The PDK used here is IHP SG13G2 with a modified .lib file: the timing, capacitance and power values were changed, while the .lef, .gds and wire RC files are unchanged. All results below are for the modified .lib, and differ from what the original PDK gives.

**config.mk**
```make
export PLATFORM = ihp-sg13g2
export DESIGN_NAME = key_event_decoder
export DESIGN_NICKNAME = d
export VERILOG_FILES = /design/src/rtl/key_pkg.sv /design/src/rtl/key_event_decoder.sv
export SDC_FILE = /design/constraint.sdc
export NUM_CORES = 1
export LEC_CHECK = 0
export BUFFER_PORTS_ARGS = -buffer_cell sg13g2_buf_1
export CORE_ASPECT_RATIO = 0.75
export CORE_MARGIN = 17
export CORE_UTILIZATION = 25
export CTS_CLUSTER_SIZE = 5
export DETAILED_ROUTE_END_ITERATION = 8
export LIB_FILES = /design/modified/sg13g2_stdcell_typ_1p20V_25C.lib
export PLACE_DENSITY = 0.44
export SYNTH_ARGS = -nofsm -noshare
export SYNTH_HDL_FRONTEND = slang
export SYNTH_SLANG_ARGS = --single-unit
```
**constraint.sdc**
```tcl
create_clock -name clk -period 5.34 [get_ports clk]
set_input_delay 0.267 -clock clk [delete_from_list [all_inputs] [get_ports clk]]
set_output_delay 0.267 -clock clk [all_outputs]
set_load 0.02 [all_outputs]
```
**src/rtl/key_pkg.sv**
```systemverilog
// Shared definitions for the key input path: FSM state encoding and the
// 25 MHz default timing constants also used by the per-key debouncer.
package key_pkg;

    typedef enum logic [1:0] {
        KEY_IDLE    = 2'd0,
        KEY_PRESSED = 2'd1,
        KEY_LONG    = 2'd2
    } key_state_e;

    localparam int unsigned KEY_CNT_W = 25;

    // 1 s hold and 200 ms repeat period at the nominal 25 MHz clock
    localparam logic [KEY_CNT_W-1:0] KEY_LONG_CNT_25M   = 25'd25000000;
    localparam logic [KEY_CNT_W-1:0] KEY_REPEAT_CNT_25M = 25'd5000000;

endpackage

```
**src/rtl/key_event_decoder.sv**
```systemverilog
// Turns one debounced active-low key level into single-cycle press, short,
// long, repeat and release pulses plus a held level for the control FSM.
module key_event_decoder
    import key_pkg::*;
#(
    parameter int unsigned          CNT_W      = KEY_CNT_W,
    parameter logic [CNT_W-1:0]     LONG_CNT   = CNT_W'(KEY_LONG_CNT_25M),
    parameter logic [CNT_W-1:0]     REPEAT_CNT = CNT_W'(KEY_REPEAT_CNT_25M),
    parameter logic                 REPEAT_EN  = 1'b1
) (
    input  logic clk,
    input  logic rst_n,
    input  logic key_n,
    output logic press_pulse,
    output logic short_pulse,
    output logic long_pulse,
    output logic repeat_pulse,
    output logic release_pulse,
    output logic key_held
);

    localparam logic [CNT_W-1:0] LONG_LAST_C   = LONG_CNT - CNT_W'(1);
    localparam logic [CNT_W-1:0] REPEAT_LAST_C = REPEAT_CNT - CNT_W'(1);

    key_state_e       state_r;
    logic [CNT_W-1:0] cnt_r;
    logic             key_q_r;

    // Edge detect, hold/repeat FSM and registered event outputs
    always_ff @(posedge clk or negedge rst_n) begin
        if (!rst_n) begin
            state_r       <= KEY_IDLE;
            cnt_r         <= '0;
            key_q_r       <= 1'b1;
            press_pulse   <= 1'b0;
            short_pulse   <= 1'b0;
            long_pulse    <= 1'b0;
            repeat_pulse  <= 1'b0;
            release_pulse <= 1'b0;
            key_held      <= 1'b0;
        end else begin
            key_q_r       <= key_n;
            press_pulse   <= 1'b0;
            short_pulse   <= 1'b0;
            long_pulse    <= 1'b0;
            repeat_pulse  <= 1'b0;
            release_pulse <= 1'b0;

            case (state_r)
                KEY_IDLE: begin
                    if (key_q_r && !key_n) begin
                        press_pulse <= 1'b1;
                        state_r     <= KEY_PRESSED;
                        cnt_r       <= '0;
                        key_held    <= 1'b1;
                    end else begin
                        key_held    <= 1'b0;
                    end
                end
                // Release is checked first so it wins over the long threshold
                KEY_PRESSED: begin
                    if (key_n) begin
                        release_pulse <= 1'b1;
                        short_pulse   <= 1'b1;
                        state_r       <= KEY_IDLE;
                        cnt_r         <= '0;
                        key_held      <= 1'b0;
                    end else if (cnt_r == LONG_LAST_C) begin
                        long_pulse    <= 1'b1;
                        state_r       <= KEY_LONG;
                        cnt_r         <= '0;
                        key_held      <= 1'b1;
                    end else begin
                        cnt_r         <= cnt_r + CNT_W'(1);
                        key_held      <= 1'b1;
                    end
                end
                KEY_LONG: begin
                    if (key_n) begin
                        release_pulse <= 1'b1;
                        state_r       <= KEY_IDLE;
                        cnt_r         <= '0;
                        key_held      <= 1'b0;
                    end else if (cnt_r == REPEAT_LAST_C) begin
                        repeat_pulse  <= REPEAT_EN;
                        cnt_r         <= '0;
                        key_held      <= 1'b1;
                    end else begin
                        cnt_r         <= cnt_r + CNT_W'(1);
                        key_held      <= 1'b1;
                    end
                end
                default: begin
                    state_r  <= KEY_IDLE;
                    cnt_r    <= '0;
                    key_held <= 1'b0;
                end
            endcase
        end
    end

endmodule
```
**ihp-sg13g2_excerpts/config.mk**
```make
# Excerpt of ihp-sg13g2/config.mk
# The design's config.mk overrides what is set with ?=.
export DONT_USE_CELLS += \
sg13g2_lgcp_1 \
sg13g2_sighold \
sg13g2_slgcp_1 \
sg13g2_dfrbp_2
export IO_PLACER_V ?= Metal2
export IO_PLACER_H ?= Metal3
export MIN_ROUTING_LAYER    ?= Metal2
export MAX_ROUTING_LAYER    ?= Metal5
```
**ihp-sg13g2_excerpts/tech.lef**
```lef
# Excerpt of ihp-sg13g2/lef/sg13g2_tech.lef
LAYER Metal1
  TYPE ROUTING ;
  DIRECTION HORIZONTAL ;
  PITCH 0.42 ;
  WIDTH 0.16 ;
END Metal1
LAYER Metal2
  TYPE ROUTING ;
  DIRECTION VERTICAL ;
  PITCH 0.48 ;
  WIDTH 0.20 ;
END Metal2
LAYER Metal3
  TYPE ROUTING ;
  DIRECTION HORIZONTAL ;
  PITCH 0.42 ;
  WIDTH 0.20 ;
END Metal3
LAYER Metal4
  TYPE ROUTING ;
  DIRECTION VERTICAL ;
  PITCH 0.48 ;
  WIDTH 0.20 ;
END Metal4
LAYER Metal5
  TYPE ROUTING ;
  DIRECTION HORIZONTAL ;
  PITCH 0.42 ;
  WIDTH 0.20 ;
END Metal5
# Excerpt of ihp-sg13g2/lef/sg13g2_stdcell.lef
SITE CoreSite
  CLASS CORE ;
  SIZE 0.48 BY 3.78 ;
END CoreSite
```
**ihp-sg13g2_excerpts/setRC.tcl**
```tcl
# Excerpt of ihp-sg13g2/setRC.tcl
# kohm/um and pF/um, for estimates until the routed wires are extracted.
set_layer_rc -layer Metal2 -resistance 2.53519E-03 -capacitance 1.69121E-04
set_layer_rc -layer Metal3 -resistance 1.54329E-03 -capacitance 1.82832E-04
set_layer_rc -layer Metal4 -resistance 6.31424E-04 -capacitance 1.66454E-04
set_layer_rc -layer Metal5 -resistance 6.84051E-04 -capacitance 8.57431E-05
set_wire_rc -signal -resistance 2.07259E-03 -capacitance 1.73072E-04
set_wire_rc -clock -resistance 2.48603E-03 -capacitance 1.44812E-04
```
**ihp-sg13g2_excerpts/modified/cells.lib**
```liberty
/* Modified .lib (not the original IHP SG13G2 values) */
/* Excerpt of the modified library that the flow read. Cells: for some kinds of gate, the type with
   the most total area after synthesis. It also covers part of the worst setup path after synthesis.
   Delay tables are given for some arcs of that path, cut to the rows and columns near its slews and
   loads. Of an arc's conditions, only those that set its delay on the path are kept. The other
   tables are samples, cut to their first index points. Everything else is left out. */
/* /design/modified/sg13g2_stdcell_typ_1p20V_25C.lib (modified) */
library (sg13g2_stdcell_typ_1p20V_25C) {
  delay_model : table_lookup;
  capacitive_load_unit (1,pf);
  leakage_power_unit : "1pW";
  time_unit : "1ns";
  voltage_unit : "1V";
  nom_voltage : 1.2;
  power_lut_template (POWER_7x7ds1) {
    variable_1 : input_transition_time;
    variable_2 : total_output_net_capacitance;
  }
  lu_table_template (TIMING_DELAY_7x7ds1) {
    variable_1 : input_net_transition;
    variable_2 : total_output_net_capacitance;
  }
  power_lut_template (passive_POWER_7x1ds1) {
    variable_1 : input_transition_time;
  }
  cell (sg13g2_a21o_1) {
    area : 12.7008;
    cell_leakage_power : 63.3184;
    pin (X) {
      direction : "output";
      function : "((A1*A2)+B1)";
      internal_power () {
        related_pin : "B1";
        rise_power (POWER_7x7ds1) {
          index_1 ("0.0186, 0.0966");
          index_2 ("0.001, 0.0234, 0.039");
          values ( \
            "0.00693956, 0.00740161, 0.00740321", \
            "0.00654424, 0.00693638, 0.00708527" \
          );
        }
      }
    }
    pin (A1) {
      direction : "input";
      capacitance : 0.00331545;
      rise_capacitance : 0.00330618;
      fall_capacitance : 0.00332473;
    }
    pin (A2) {
      direction : "input";
      capacitance : 0.00342495;
      rise_capacitance : 0.0034787;
      fall_capacitance : 0.0033712;
    }
    pin (B1) {
      direction : "input";
      capacitance : 0.00321059;
      rise_capacitance : 0.00328907;
      fall_capacitance : 0.00313212;
    }
  }
  cell (sg13g2_a22oi_1) {
    area : 10.8486;
    pin (Y) {
      direction : "output";
      function : "!((A1*A2)+(B1*B2))";
      timing () {
        related_pin : "B1";
        timing_sense : negative_unate;
        timing_type : combinational;
        when : "(A1 * !A2)";
        cell_rise (TIMING_DELAY_7x7ds1) {
          index_1 ("0.174, 0.3294, 0.6408, 1.263");
          index_2 ("0.001, 0.0234");
          values ( \
            "0.105199, 0.251845", \
            "0.133278, 0.31148", \
            "0.171652, 0.403739", \
            "0.220903, 0.530701" \
          );
        }
      }
    }
    pin (A1) {
      direction : "input";
      capacitance : 0.0037864;
      rise_capacitance : 0.0037583;
      fall_capacitance : 0.00381451;
    }
    pin (A2) {
      direction : "input";
      capacitance : 0.00377674;
      rise_capacitance : 0.00383941;
      fall_capacitance : 0.00371408;
    }
    pin (B1) {
      direction : "input";
      capacitance : 0.0037062;
      rise_capacitance : 0.00387356;
      fall_capacitance : 0.00353885;
    }
    pin (B2) {
      direction : "input";
      capacitance : 0.00367878;
      rise_capacitance : 0.00375612;
      fall_capacitance : 0.00360144;
    }
  }
  cell (sg13g2_and2_1) {
    area : 9.072;
    cell_leakage_power : 49.5396;
    pin (X) {
      direction : "output";
      function : "(A*B)";
    }
    pin (A) {
      direction : "input";
      capacitance : 0.00269511;
      rise_capacitance : 0.00269703;
      fall_capacitance : 0.00269318;
    }
    pin (B) {
      direction : "input";
      capacitance : 0.00268829;
      rise_capacitance : 0.00274487;
      fall_capacitance : 0.0026317;
    }
  }
  cell (sg13g2_and4_2) {
    area : 16.3296;
    pin (X) {
      direction : "output";
      function : "(A*B*C*D)";
      timing () {
        related_pin : "A";
        timing_sense : positive_unate;
        timing_type : combinational;
        cell_rise (TIMING_DELAY_7x7ds1) {
          index_1 ("0.174, 0.3294, 0.6408");
          index_2 ("0.001, 0.0468");
          values ( \
            "0.21467, 0.32119", \
            "0.261764, 0.371314", \
            "0.331406, 0.449708" \
          );
        }
      }
    }
    pin (A) {
      direction : "input";
      capacitance : 0.00251609;
      rise_capacitance : 0.00250685;
      fall_capacitance : 0.00252534;
    }
    pin (B) {
      direction : "input";
      capacitance : 0.00264213;
      rise_capacitance : 0.00268362;
      fall_capacitance : 0.00260066;
    }
    pin (C) {
      direction : "input";
      capacitance : 0.00263981;
      rise_capacitance : 0.00269112;
      fall_capacitance : 0.00258851;
    }
    pin (D) {
      direction : "input";
      capacitance : 0.00264693;
      rise_capacitance : 0.0027082;
      fall_capacitance : 0.00258565;
    }
  }
  cell (sg13g2_buf_1) {
    area : 7.2576;
    cell_leakage_power : 50.7458;
    pin (X) {
      direction : "output";
      function : "A";
    }
    pin (A) {
      direction : "input";
      capacitance : 0.00303294;
      rise_capacitance : 0.00307226;
      fall_capacitance : 0.00299363;
    }
  }
  cell (sg13g2_buf_4) {
    area : 14.5152;
    pin (X) {
      direction : "output";
      function : "A";
      timing () {
        related_pin : "A";
        timing_sense : positive_unate;
        timing_type : combinational;
        cell_rise (TIMING_DELAY_7x7ds1) {
          index_1 ("0.0186, 0.0966");
          index_2 ("0.001, 0.0936");
          values ( \
            "0.0977905, 0.202131", \
            "0.155336, 0.261309" \
          );
        }
      }
    }
    pin (A) {
      direction : "input";
      capacitance : 0.00496088;
      rise_capacitance : 0.00517133;
      fall_capacitance : 0.00475045;
    }
  }
  cell (sg13g2_dfrbpq_1) {
    area : 48.9888;
    cell_leakage_power : 209.312;
    pin (Q) {
      direction : "output";
      function : "IQ";
      timing () {
        related_pin : "CLK";
        timing_sense : non_unate;
        timing_type : rising_edge;
        cell_rise (TIMING_DELAY_7x7ds1) {
          index_1 ("0.0186, 0.0966, 0.174");
          index_2 ("0.0234, 0.039");
          values ( \
            "0.292454, 0.349631", \
            "0.342807, 0.400137", \
            "0.37653, 0.433846" \
          );
        }
      }
    }
    pin (CLK) {
      direction : "input";
      capacitance : 0.00285277;
      rise_capacitance : 0.00305843;
      fall_capacitance : 0.00261283;
      internal_power () {
        rise_power (passive_POWER_7x1ds1) {
          index_1 ("0.0186, 0.0966");
          values ( \
            "0.0117096, 0.0113001" \
          );
        }
      }
    }
    pin (D) {
      direction : "input";
      capacitance : 0.00146221;
      rise_capacitance : 0.00145182;
      fall_capacitance : 0.00147261;
    }
    pin (RESET_B) {
      direction : "input";
      capacitance : 0.00523926;
      rise_capacitance : 0.00524949;
      fall_capacitance : 0.00523073;
    }
    ff (IQ,IQN) {
      clear : "RESET_B'";
      clocked_on : "CLK";
      next_state : "D";
    }
  }
  cell (sg13g2_inv_1) {
    area : 5.4432;
    cell_leakage_power : 43.4722;
    pin (Y) {
      direction : "output";
      function : "!(A)";
      timing () {
        related_pin : "A";
        timing_sense : negative_unate;
        timing_type : combinational;
        cell_rise (TIMING_DELAY_7x7ds1) {
          index_1 ("0.0186, 0.0966, 0.174");
          index_2 ("0.001, 0.0234, 0.039");
          values ( \
            "0.0215929, 0.0891417, 0.134544", \
            "0.0418251, 0.133748, 0.180959", \
            "0.0519323, 0.169082, 0.221799" \
          );
        }
      }
    }
    pin (A) {
      direction : "input";
      capacitance : 0.00332624;
      rise_capacitance : 0.00338627;
      fall_capacitance : 0.00326622;
    }
  }
  cell (sg13g2_mux2_1) {
    area : 18.144;
    cell_leakage_power : 147.803;
    pin (X) {
      direction : "output";
      function : "(!S*A0)+(S*A1)";
      timing () {
        related_pin : "A0";
        timing_sense : positive_unate;
        timing_type : combinational;
        cell_rise (TIMING_DELAY_7x7ds1) {
          index_1 ("0.0186, 0.0966");
          index_2 ("0.001, 0.0234, 0.039");
          values ( \
            "0.129086, 0.244473, 0.317002", \
            "0.187112, 0.303043, 0.375729" \
          );
        }
      }
    }
    pin (A0) {
      direction : "input";
      capacitance : 0.00272494;
      rise_capacitance : 0.00276655;
      fall_capacitance : 0.00268332;
    }
    pin (A1) {
      direction : "input";
      capacitance : 0.00282692;
      rise_capacitance : 0.00286836;
      fall_capacitance : 0.00278547;
    }
    pin (S) {
      direction : "input";
      capacitance : 0.0049493;
      rise_capacitance : 0.00499466;
      fall_capacitance : 0.00490395;
    }
  }
  cell (sg13g2_nand4_1) {
    area : 10.8864;
    cell_leakage_power : 51.2802;
    pin (Y) {
      direction : "output";
      function : "!(A*B*C*D)";
      timing () {
        related_pin : "C";
        timing_sense : negative_unate;
        timing_type : combinational;
        cell_fall (TIMING_DELAY_7x7ds1) {
          index_1 ("0.0186, 0.0966");
          index_2 ("0.001, 0.0234");
          values ( \
            "0.144917, 0.470519", \
            "0.191857, 0.525397" \
          );
        }
      }
    }
    pin (A) {
      direction : "input";
      capacitance : 0.00376105;
      rise_capacitance : 0.00380224;
      fall_capacitance : 0.00371985;
    }
    pin (B) {
      direction : "input";
      capacitance : 0.00394355;
      rise_capacitance : 0.00407014;
      fall_capacitance : 0.00381693;
    }
    pin (C) {
      direction : "input";
      capacitance : 0.00396808;
      rise_capacitance : 0.00411133;
      fall_capacitance : 0.00382483;
    }
    pin (D) {
      direction : "input";
      capacitance : 0.00392914;
      rise_capacitance : 0.00408886;
      fall_capacitance : 0.00376942;
    }
  }
  cell (sg13g2_nor2_1) {
    area : 7.2576;
    cell_leakage_power : 47.2664;
    pin (Y) {
      direction : "output";
      function : "!(A+B)";
      timing () {
        related_pin : "A";
        timing_sense : negative_unate;
        timing_type : combinational;
        cell_rise (TIMING_DELAY_7x7ds1) {
          index_1 ("0.0186, 0.0966, 0.174");
          index_2 ("0.001, 0.0234, 0.039");
          values ( \
            "0.0524349, 0.216146, 0.32837", \
            "0.0820133, 0.25505, 0.367651", \
            "0.098085, 0.288995, 0.403033" \
          );
        }
      }
    }
    pin (A) {
      direction : "input";
      capacitance : 0.00389207;
      rise_capacitance : 0.00385559;
      fall_capacitance : 0.00392855;
    }
    pin (B) {
      direction : "input";
      capacitance : 0.0037364;
      rise_capacitance : 0.00383075;
      fall_capacitance : 0.00364204;
    }
  }
  cell (sg13g2_o21ai_1) {
    area : 9.072;
    cell_leakage_power : 78.5168;
    pin (Y) {
      direction : "output";
      function : "!((A1+A2)*B1)";
      timing () {
        related_pin : "A1";
        timing_sense : negative_unate;
        timing_type : combinational;
        cell_fall (TIMING_DELAY_7x7ds1) {
          index_1 ("0.0186, 0.0966");
          index_2 ("0.001, 0.0234, 0.039");
          values ( \
            "0.0690506, 0.210662, 0.307083", \
            "0.109086, 0.263067, 0.360185" \
          );
        }
      }
      internal_power () {
        related_pin : "B1";
        rise_power (POWER_7x7ds1) {
          index_1 ("0.0186, 0.0966, 0.174");
          index_2 ("0.001, 0.0234, 0.039");
          values ( \
            "0.00131187, 0.00170969, 0.00170378", \
            "0.00119306, 0.00152686, 0.00155704", \
            "0.00130792, 0.0014148, 0.00152043" \
          );
        }
      }
    }
    pin (A1) {
      direction : "input";
      capacitance : 0.00320297;
      rise_capacitance : 0.00329097;
      fall_capacitance : 0.00311497;
    }
    pin (A2) {
      direction : "input";
      capacitance : 0.00317357;
      rise_capacitance : 0.00335116;
      fall_capacitance : 0.00299598;
    }
    pin (B1) {
      direction : "input";
      capacitance : 0.00304915;
      rise_capacitance : 0.00313464;
      fall_capacitance : 0.00296366;
    }
  }
  cell (sg13g2_or4_1) {
    area : 14.5152;
    cell_leakage_power : 60.8134;
    pin (X) {
      direction : "output";
      function : "(A+B+C+D)";
      timing () {
        related_pin : "A";
        timing_sense : positive_unate;
        timing_type : combinational;
        cell_rise (TIMING_DELAY_7x7ds1) {
          index_1 ("0.0186, 0.0966, 0.174");
          index_2 ("0.001, 0.0234");
          values ( \
            "0.095921, 0.194811", \
            "0.157095, 0.255768", \
            "0.199367, 0.299793" \
          );
        }
      }
    }
    pin (A) {
      direction : "input";
      capacitance : 0.00383002;
      rise_capacitance : 0.00384951;
      fall_capacitance : 0.00381053;
    }
    pin (B) {
      direction : "input";
      capacitance : 0.00369578;
      rise_capacitance : 0.00374773;
      fall_capacitance : 0.00364385;
    }
    pin (C) {
      direction : "input";
      capacitance : 0.0036473;
      rise_capacitance : 0.00372275;
      fall_capacitance : 0.00357186;
    }
    pin (D) {
      direction : "input";
      capacitance : 0.00352579;
      rise_capacitance : 0.00368012;
      fall_capacitance : 0.00337145;
    }
  }
  cell (sg13g2_xor2_1) {
    area : 14.5152;
    cell_leakage_power : 103.498;
    pin (X) {
      direction : "output";
      function : "(A^B)";
      timing () {
        related_pin : "A";
        timing_sense : non_unate;
        timing_type : combinational;
        cell_rise (TIMING_DELAY_7x7ds1) {
          index_1 ("0.0186, 0.0966");
          index_2 ("0.001, 0.0234");
          values ( \
            "0.0563772, 0.18304", \
            "0.083846, 0.214816" \
          );
        }
      }
    }
    pin (A) {
      direction : "input";
      capacitance : 0.00568782;
      rise_capacitance : 0.00575551;
      fall_capacitance : 0.00562011;
    }
    pin (B) {
      direction : "input";
      capacitance : 0.00508425;
      rise_capacitance : 0.0051646;
      fall_capacitance : 0.00500391;
    }
  }
}
```
The following results are with the modified .lib, not the original.
; Word-level counts from Yosys, hierarchy flattened
; Cells that the tools add are included.
[word_totals]
out_inout_bits = 6
input_bits = 3
word_cells = 46
register_bits = 34
[op_classes]
addsub = 1
eq_ne = 7
muxes = 24
n_reduce_logical = 5
[op_table]
columns = op, n
row1 = two-way mux 25 bit, 5
row2 = case mux 25 bit (3 select lines), 1
row3 = "adder 25 x 1 -> 25 bit, second input constant", 1
row4 = "== test 25 x 23 -> 1 bit, second input constant", 1
row5 = "== test 25 bit, second input constant", 1
row6 = two-way mux 1 bit, 12
row7 = two-way mux 2 bit, 4
row8 = case mux 2 bit (3 select lines), 1
row9 = "!= test 2 bit, second input constant", 2
row10 = "!= test 3 bit, second input constant", 1
row11 = AND reduction 3 bit, 1
row12 = "== test 2 x 1 -> 1 bit, second input constant", 1
row13 = "== test 2 bit, second input constant", 1
row14 = logical NOT 2 bit, 1
row15 = case mux 1 bit (2 select lines), 1
row16 = OR reduction 2 bit, 1
row17 = logical AND 1 bit, 1
row18 = logical NOT 1 bit, 1

; Longest topological paths before layout
[logic_depth]
depth_word = 4
ltp_mapped = 8
ltp_nobuf = 6

; Worst setup path before layout
; No wires, ideal clock.
[synth_path]
path_type = flip-flop to flip-flop
start = reg cnt_r[0]
end = reg cnt_r[19]
path_stages_with_launch = 9
arrival_ns = 2.023
synth_period_minus_slack_ns = 2.179
required_ns = 5.183
path_slack_ns = 3.161
n_path_buf = 2
setup_time_ns = 0.157
cell_sequence = dfrbpq_1 and4_2 and3_2 buf_4 nand4_1 a22oi_1 buf_8 o21ai_1 a21o_1
[synth_between]
elab_chain_len = 4
elab_cells_between_ends = 8
classes_between = 1 x add/sub / 2 x eq/ne / 5 x mux
[synth_rtl]
columns = element, line
row1 = "start, declared", key_event_decoder.sv:26  ; logic [CNT_W-1:0] cnt_r;
row2 = "start signal, assigned", key_event_decoder.sv:74  ; cnt_r <= cnt_r + CNT_W'(1);
row3 = "start signal, assigned", key_event_decoder.sv:89  ; cnt_r <= cnt_r + CNT_W'(1);
row4 = "adder 25 x 1 -> 25 bit, or another cell as far along", "key_event_decoder.sv:74, key_event_decoder.sv:89"
row5 = "two-way mux 25 bit, on equally long branches", "key_event_decoder.sv:84, key_event_decoder.sv:68"
row6 = "two-way mux 25 bit, on equally long branches", "key_event_decoder.sv:79, key_event_decoder.sv:62"
row7 = case mux 25 bit (3 select lines) (*), key_event_decoder.sv:49  ; case (state_r)
; Mark *: on every way between the ends. The rest lies on a longest branch, timed or not.
; A chain may end at the register's enable or synchronous reset.

; Final worst setup path
[layout_path]
start = reg cnt_r[20]
end = reg cnt_r[14]
[layout_between]
elab_chain_len = 4
elab_cells_between_ends = 7
classes_between = 2 x eq/ne / 5 x mux
[layout_rtl]
columns = element, line
row1 = == test 25 x 23 -> 1 bit / == test 25 bit (equally long branches), "key_event_decoder.sv:84, key_event_decoder.sv:68"
row2 = "two-way mux 25 bit, on equally long branches", "key_event_decoder.sv:84, key_event_decoder.sv:68"
row3 = "two-way mux 25 bit, on equally long branches", "key_event_decoder.sv:79, key_event_decoder.sv:62"
row4 = case mux 25 bit (3 select lines) (*), key_event_decoder.sv:49
; Marked as above.

; The excerpt's cells in the synthesized netlist
[synth_cell_usage]
columns = lib_cell, n, total_area_um2
row1 = dfrbpq_1, 34, 1665.6
row2 = o21ai_1, 22, 199.6
row3 = a21o_1, 12, 152.4
row4 = nand4_1, 12, 130.6
row5 = nor2_1, 16, 116.1
row6 = xor2_1, 8, 116.1
row7 = and2_1, 9, 81.6
row8 = buf_1, 5, 36.3
row9 = buf_4, 2, 29.0
row10 = inv_1, 5, 27.2
row11 = a22oi_1, 2, 21.7
row12 = mux2_1, 1, 18.1
row13 = and4_2, 1, 16.3
row14 = or4_1, 1, 14.5
row15 = types not in the excerpt (14), 65, 622.3
row16 = total, 195, 3247.7

; Slew, load and delay along the worst setup path after synthesis
; No wires, ideal clock.
[synth_launch]
path_type = flip-flop to flip-flop
launch_clock_arrival_ns = 0.0000
[synth_path_arcs]
columns = lib_cell, arc, edges, input_slew_ns, fanout, output_load_pF, cell_delay_ns, t_out_ns
row1 = dfrbpq_1, CLK->Q, rise->rise, 0.0000, 9, 0.0318, 0.3114, 0.3114
row2 = and4_2, A->X, rise->rise, 0.1808, 4, 0.0136, 0.2461, 0.5574
row3 = and3_2, C->X, rise->rise, 0.0695, 1, 0.0052, 0.1619, 0.7193
row4 = buf_4, A->X, rise->rise, 0.0412, 6, 0.0227, 0.1391, 0.8584
row5 = nand4_1, C->Y, rise->fall, 0.0560, 5, 0.0168, 0.4002, 1.2586
row6 = a22oi_1, B1->Y, fall->rise, 0.4185, 4, 0.0221, 0.3265, 1.5852
row7 = buf_8, A->X, rise->rise, 0.2741, 10, 0.0357, 0.2151, 1.8003
row8 = o21ai_1, A1->Y, rise->fall, 0.0584, 1, 0.0034, 0.1052, 1.9054
row9 = a21o_1, A2->X, fall->fall, 0.0656, 1, 0.0015, 0.1171, 2.0225
[synth_capture]
arrival_ns = 2.0225
required_ns = 5.1832
path_slack_ns = 3.1607

The following results are with the modified .lib, not the original.
==> flow_summary.yaml <==
status:
  status: "complete, no violations"
sta:
  worstMarginPinSlew_ns: 0.6499
  max_freq_mhz: 339.9
  relSlewSlack_pct: 74.08
  worst_clock_skew_ns: 0.007597
  tns_ns: 0
  holdWs_ns: 0.3314
  setup_viol: 0
  slew_violations: 0
  finalHoldViolations: 0
  grt_setup_unrepaired: "no"
  drv_fanout: 0
  timing.final.crit_share_pct: 55.10
  timing.final.crit_period_ns: 2.942
layout:
  antenna_cells: 0
  n_fill_cell: 837
  fin_nets: 222
  syn_to_final_growth_pct: 7.318
  drive_gt1_share_pct: 5.381
synth:
  synthCells: 195
  ys_seq_area_share_pct: 51.29
  ys_ff_latch: 34
  synth_cell_types: 28
  synth_warnings: 1
  synth_area_um2: 3248
  syn_area_per_cell_um2: 16.66
  synthesis.nets: 198
  synth_ff_type: "dfrbpq_1"
power_and_ir_drop:
  powerDensity_nw_per_um2: 163.6
  peakVddDrop_uv: 867.9
  p_leak_nw: 355.1
global_routing:
  grt.metal3_usage_pct: 7.522
  grt_pass1_vias: 1592
  use_metal4_pct: 0
  overflow: 0
  grt_pass1_wl_um: 9662
  grt.total_usage_pct: 3.950
  grt_max_degree: 9
  antenna_found_initial: 0
  grt_use_metal2_pct: 8.333
  top_usage_layer: "Metal2"
placed_design:
  portBuffers: 8
  gp_congestion: 0.4588
  dpl.hpwl_um: 4327
floorplan:
  initial_core_util_pct: 26.23
  coreArea_um2: 12380
  n_tap_cell: 0
  die-area_um2: 21980
  die_w_um: 165.6
  die_h_um: 132.7
  rows: 25
  ios: 9
cts:
  cts-htree-levels: 3
  cts_setup_buffers: 0
  cts_tree: "done"
  cts_buffers: 9
  ctsLongestPathBuffers: 2
  clock_latency_ns: 0.36
  cts_sinks: 34
  cts-root-buf: "buf_4"
  post_cts_resized: 0
  path_clk_slew_ns: 0.06
  hold_buffers: 0
detailed_routing:
  wl_metal2_um: 2744
  firstDrtPassIters: 6
  antenna_left: 0
  wl_per_cell_um: 26.44
  wl_metal4_um: 15
  vias: 1469
  drcViolationCount: 0
  wl_um: 5897
  drt_iter0_markers: 92
  wl_metal3_um: 3137
  via_per_inst: 6.587
setup_path:
  end_kind: "flop"
  path_class: "reg2reg"
  crit_path_max_fanout: 7
  startpoint_type: "flop"
  worst_ep_arrival_time_ns: 3.16
  cp.required_ns: 5.56
min_path:
  hold_path_class: "in2reg"
run:
  maxCapViolCount: 0
==> worst max-delay path: stages, from the launching register on <==
cell      delay (ns)
dfrbpq_1        0.35
nand4_1         0.34
nor4_1          0.26
nand4_1         0.69
a22oi_1         0.50
buf_1           0.36
o21ai_1         0.17
a21o_1          0.13
==> report_power, final <==
group / total (mW) / internal [mW] / switching [mW]
sequential: 0.372 / 0.369 / 0.00312
clock: 0.163 / 0.0931 / 0.0698
combinational: 0.0345 / 0.0101 / 0.0244
total: 0.570 / 0.472 / 0.0974
==> cell type report <==
type	instances	area (um2)	area share (%)
Clock buffer	15	174.2	4.997
Inverter	5	27.22	0.7808
Multi-Input combinational cell	148	1466	42.06
Sequential cell	34	1666	47.79
Timing Repair Buffer	21	152.4	4.373
==> per-layer routing <==
metal / vias to the layer above / part of all wire, %
Metal1: 774 / -
Metal2: 691 / 47
Metal3: 4 / 53
Metal4: 0 / 0.25
Metal5: - / 0
==> stage by stage <==
stage / setup slack, ns / area [um2] / utilization [%] / power (mW) / instances
final: 2.398 / 3485 / 28.15 / 0.5702 / 223
after global routing: 2.131 / 3485 / 28.15 / 0.5875 / 223
after CTS: 2.402 / 3485 / 28.15 / 0.5736 / 223
after detailed placement: 2.456 / 3311 / 26.74 / 0.4139 / 208
after global placement: 2.465 / 3311 / 26.74 / 0.4138 / 208
after floorplan: 3.161 / 3248 / - / 0.4011 / 195
==> logic make-up (layout without fill, tap and decap cells) <==
kind of cell,after synthesis,count (layout),share of synthesized area (%)
compound gates,44,44,13.74
xor+xnor,9,9,4.022
buf+inv,13,41,3.576
flops,34,34,51.29
mux,1,1,0.5587
simple gates,94,94,26.82
==> cell usage in the layout, fill, tap and decap left out, types with 2 or more instances in the layout <==
cell and n:
and2_1 9, buf_4 9, and4_1 2, a22oi_1 2, nand2_1 15, nand4_1 12, nand2b_1 6, buf_1 27
o21ai_1 22, nor4_1 5, xor2_1 8, nor3_1 9, nor2_1 16, nor2b_1 5, a21o_1 12, dfrbpq_1 34
inv_1 5, a21oi_1 8, nand3_1 9
==> flip-flops by register name, summed over array words and instances (netlist names) <==
| name | flops |
|---|---|
| short_pulse | 1 |
| key_held | 1 |
| repeat_pulse | 1 |
| cnt_r | 25 |
| press_pulse | 1 |
| key_q_r | 1 |
| release_pulse | 1 |
| long_pulse | 1 |
| state_r | 2 |
==> path summary, 6_finish.rpt <==
check,startpoint,endpoint,slack (ns),cells past startpoint
max,cnt_r[20],cnt_r[14],2.40,7
min,key_n,cnt_r[1],0.33,4
max reg2reg,cnt_r[20],cnt_r[14],2.40,7
min reg2reg,cnt_r[19],cnt_r[19],0.43,1
max in group asynchronous,rst_n,state_r[0],3.96,4
min in group asynchronous,rst_n,cnt_r[4],0.44,1
==> synthesized netlist by cell type (2+ instances only) <==
library cell	n	share of area [%]
dfrbpq_1	34	51
a22oi_1	2	0.67
nor2b_1	5	1.4
nand2_1	15	3.4
nor3_1	9	2.5
nor4_1	5	1.7
buf_1	5	1.1
and4_1	2	0.89
a21oi_1	8	2.2
nand2b_1	6	1.7
o21ai_1	22	6.1
a21o_1	12	4.7
inv_1	5	0.84
nand4_1	12	4.0
buf_4	2	0.89
and2_1	9	2.5
nor2_1	16	3.6
nand3_1	9	2.5
xor2_1	8	3.6
No activity file was read; power rests on OpenSTA's default activity.
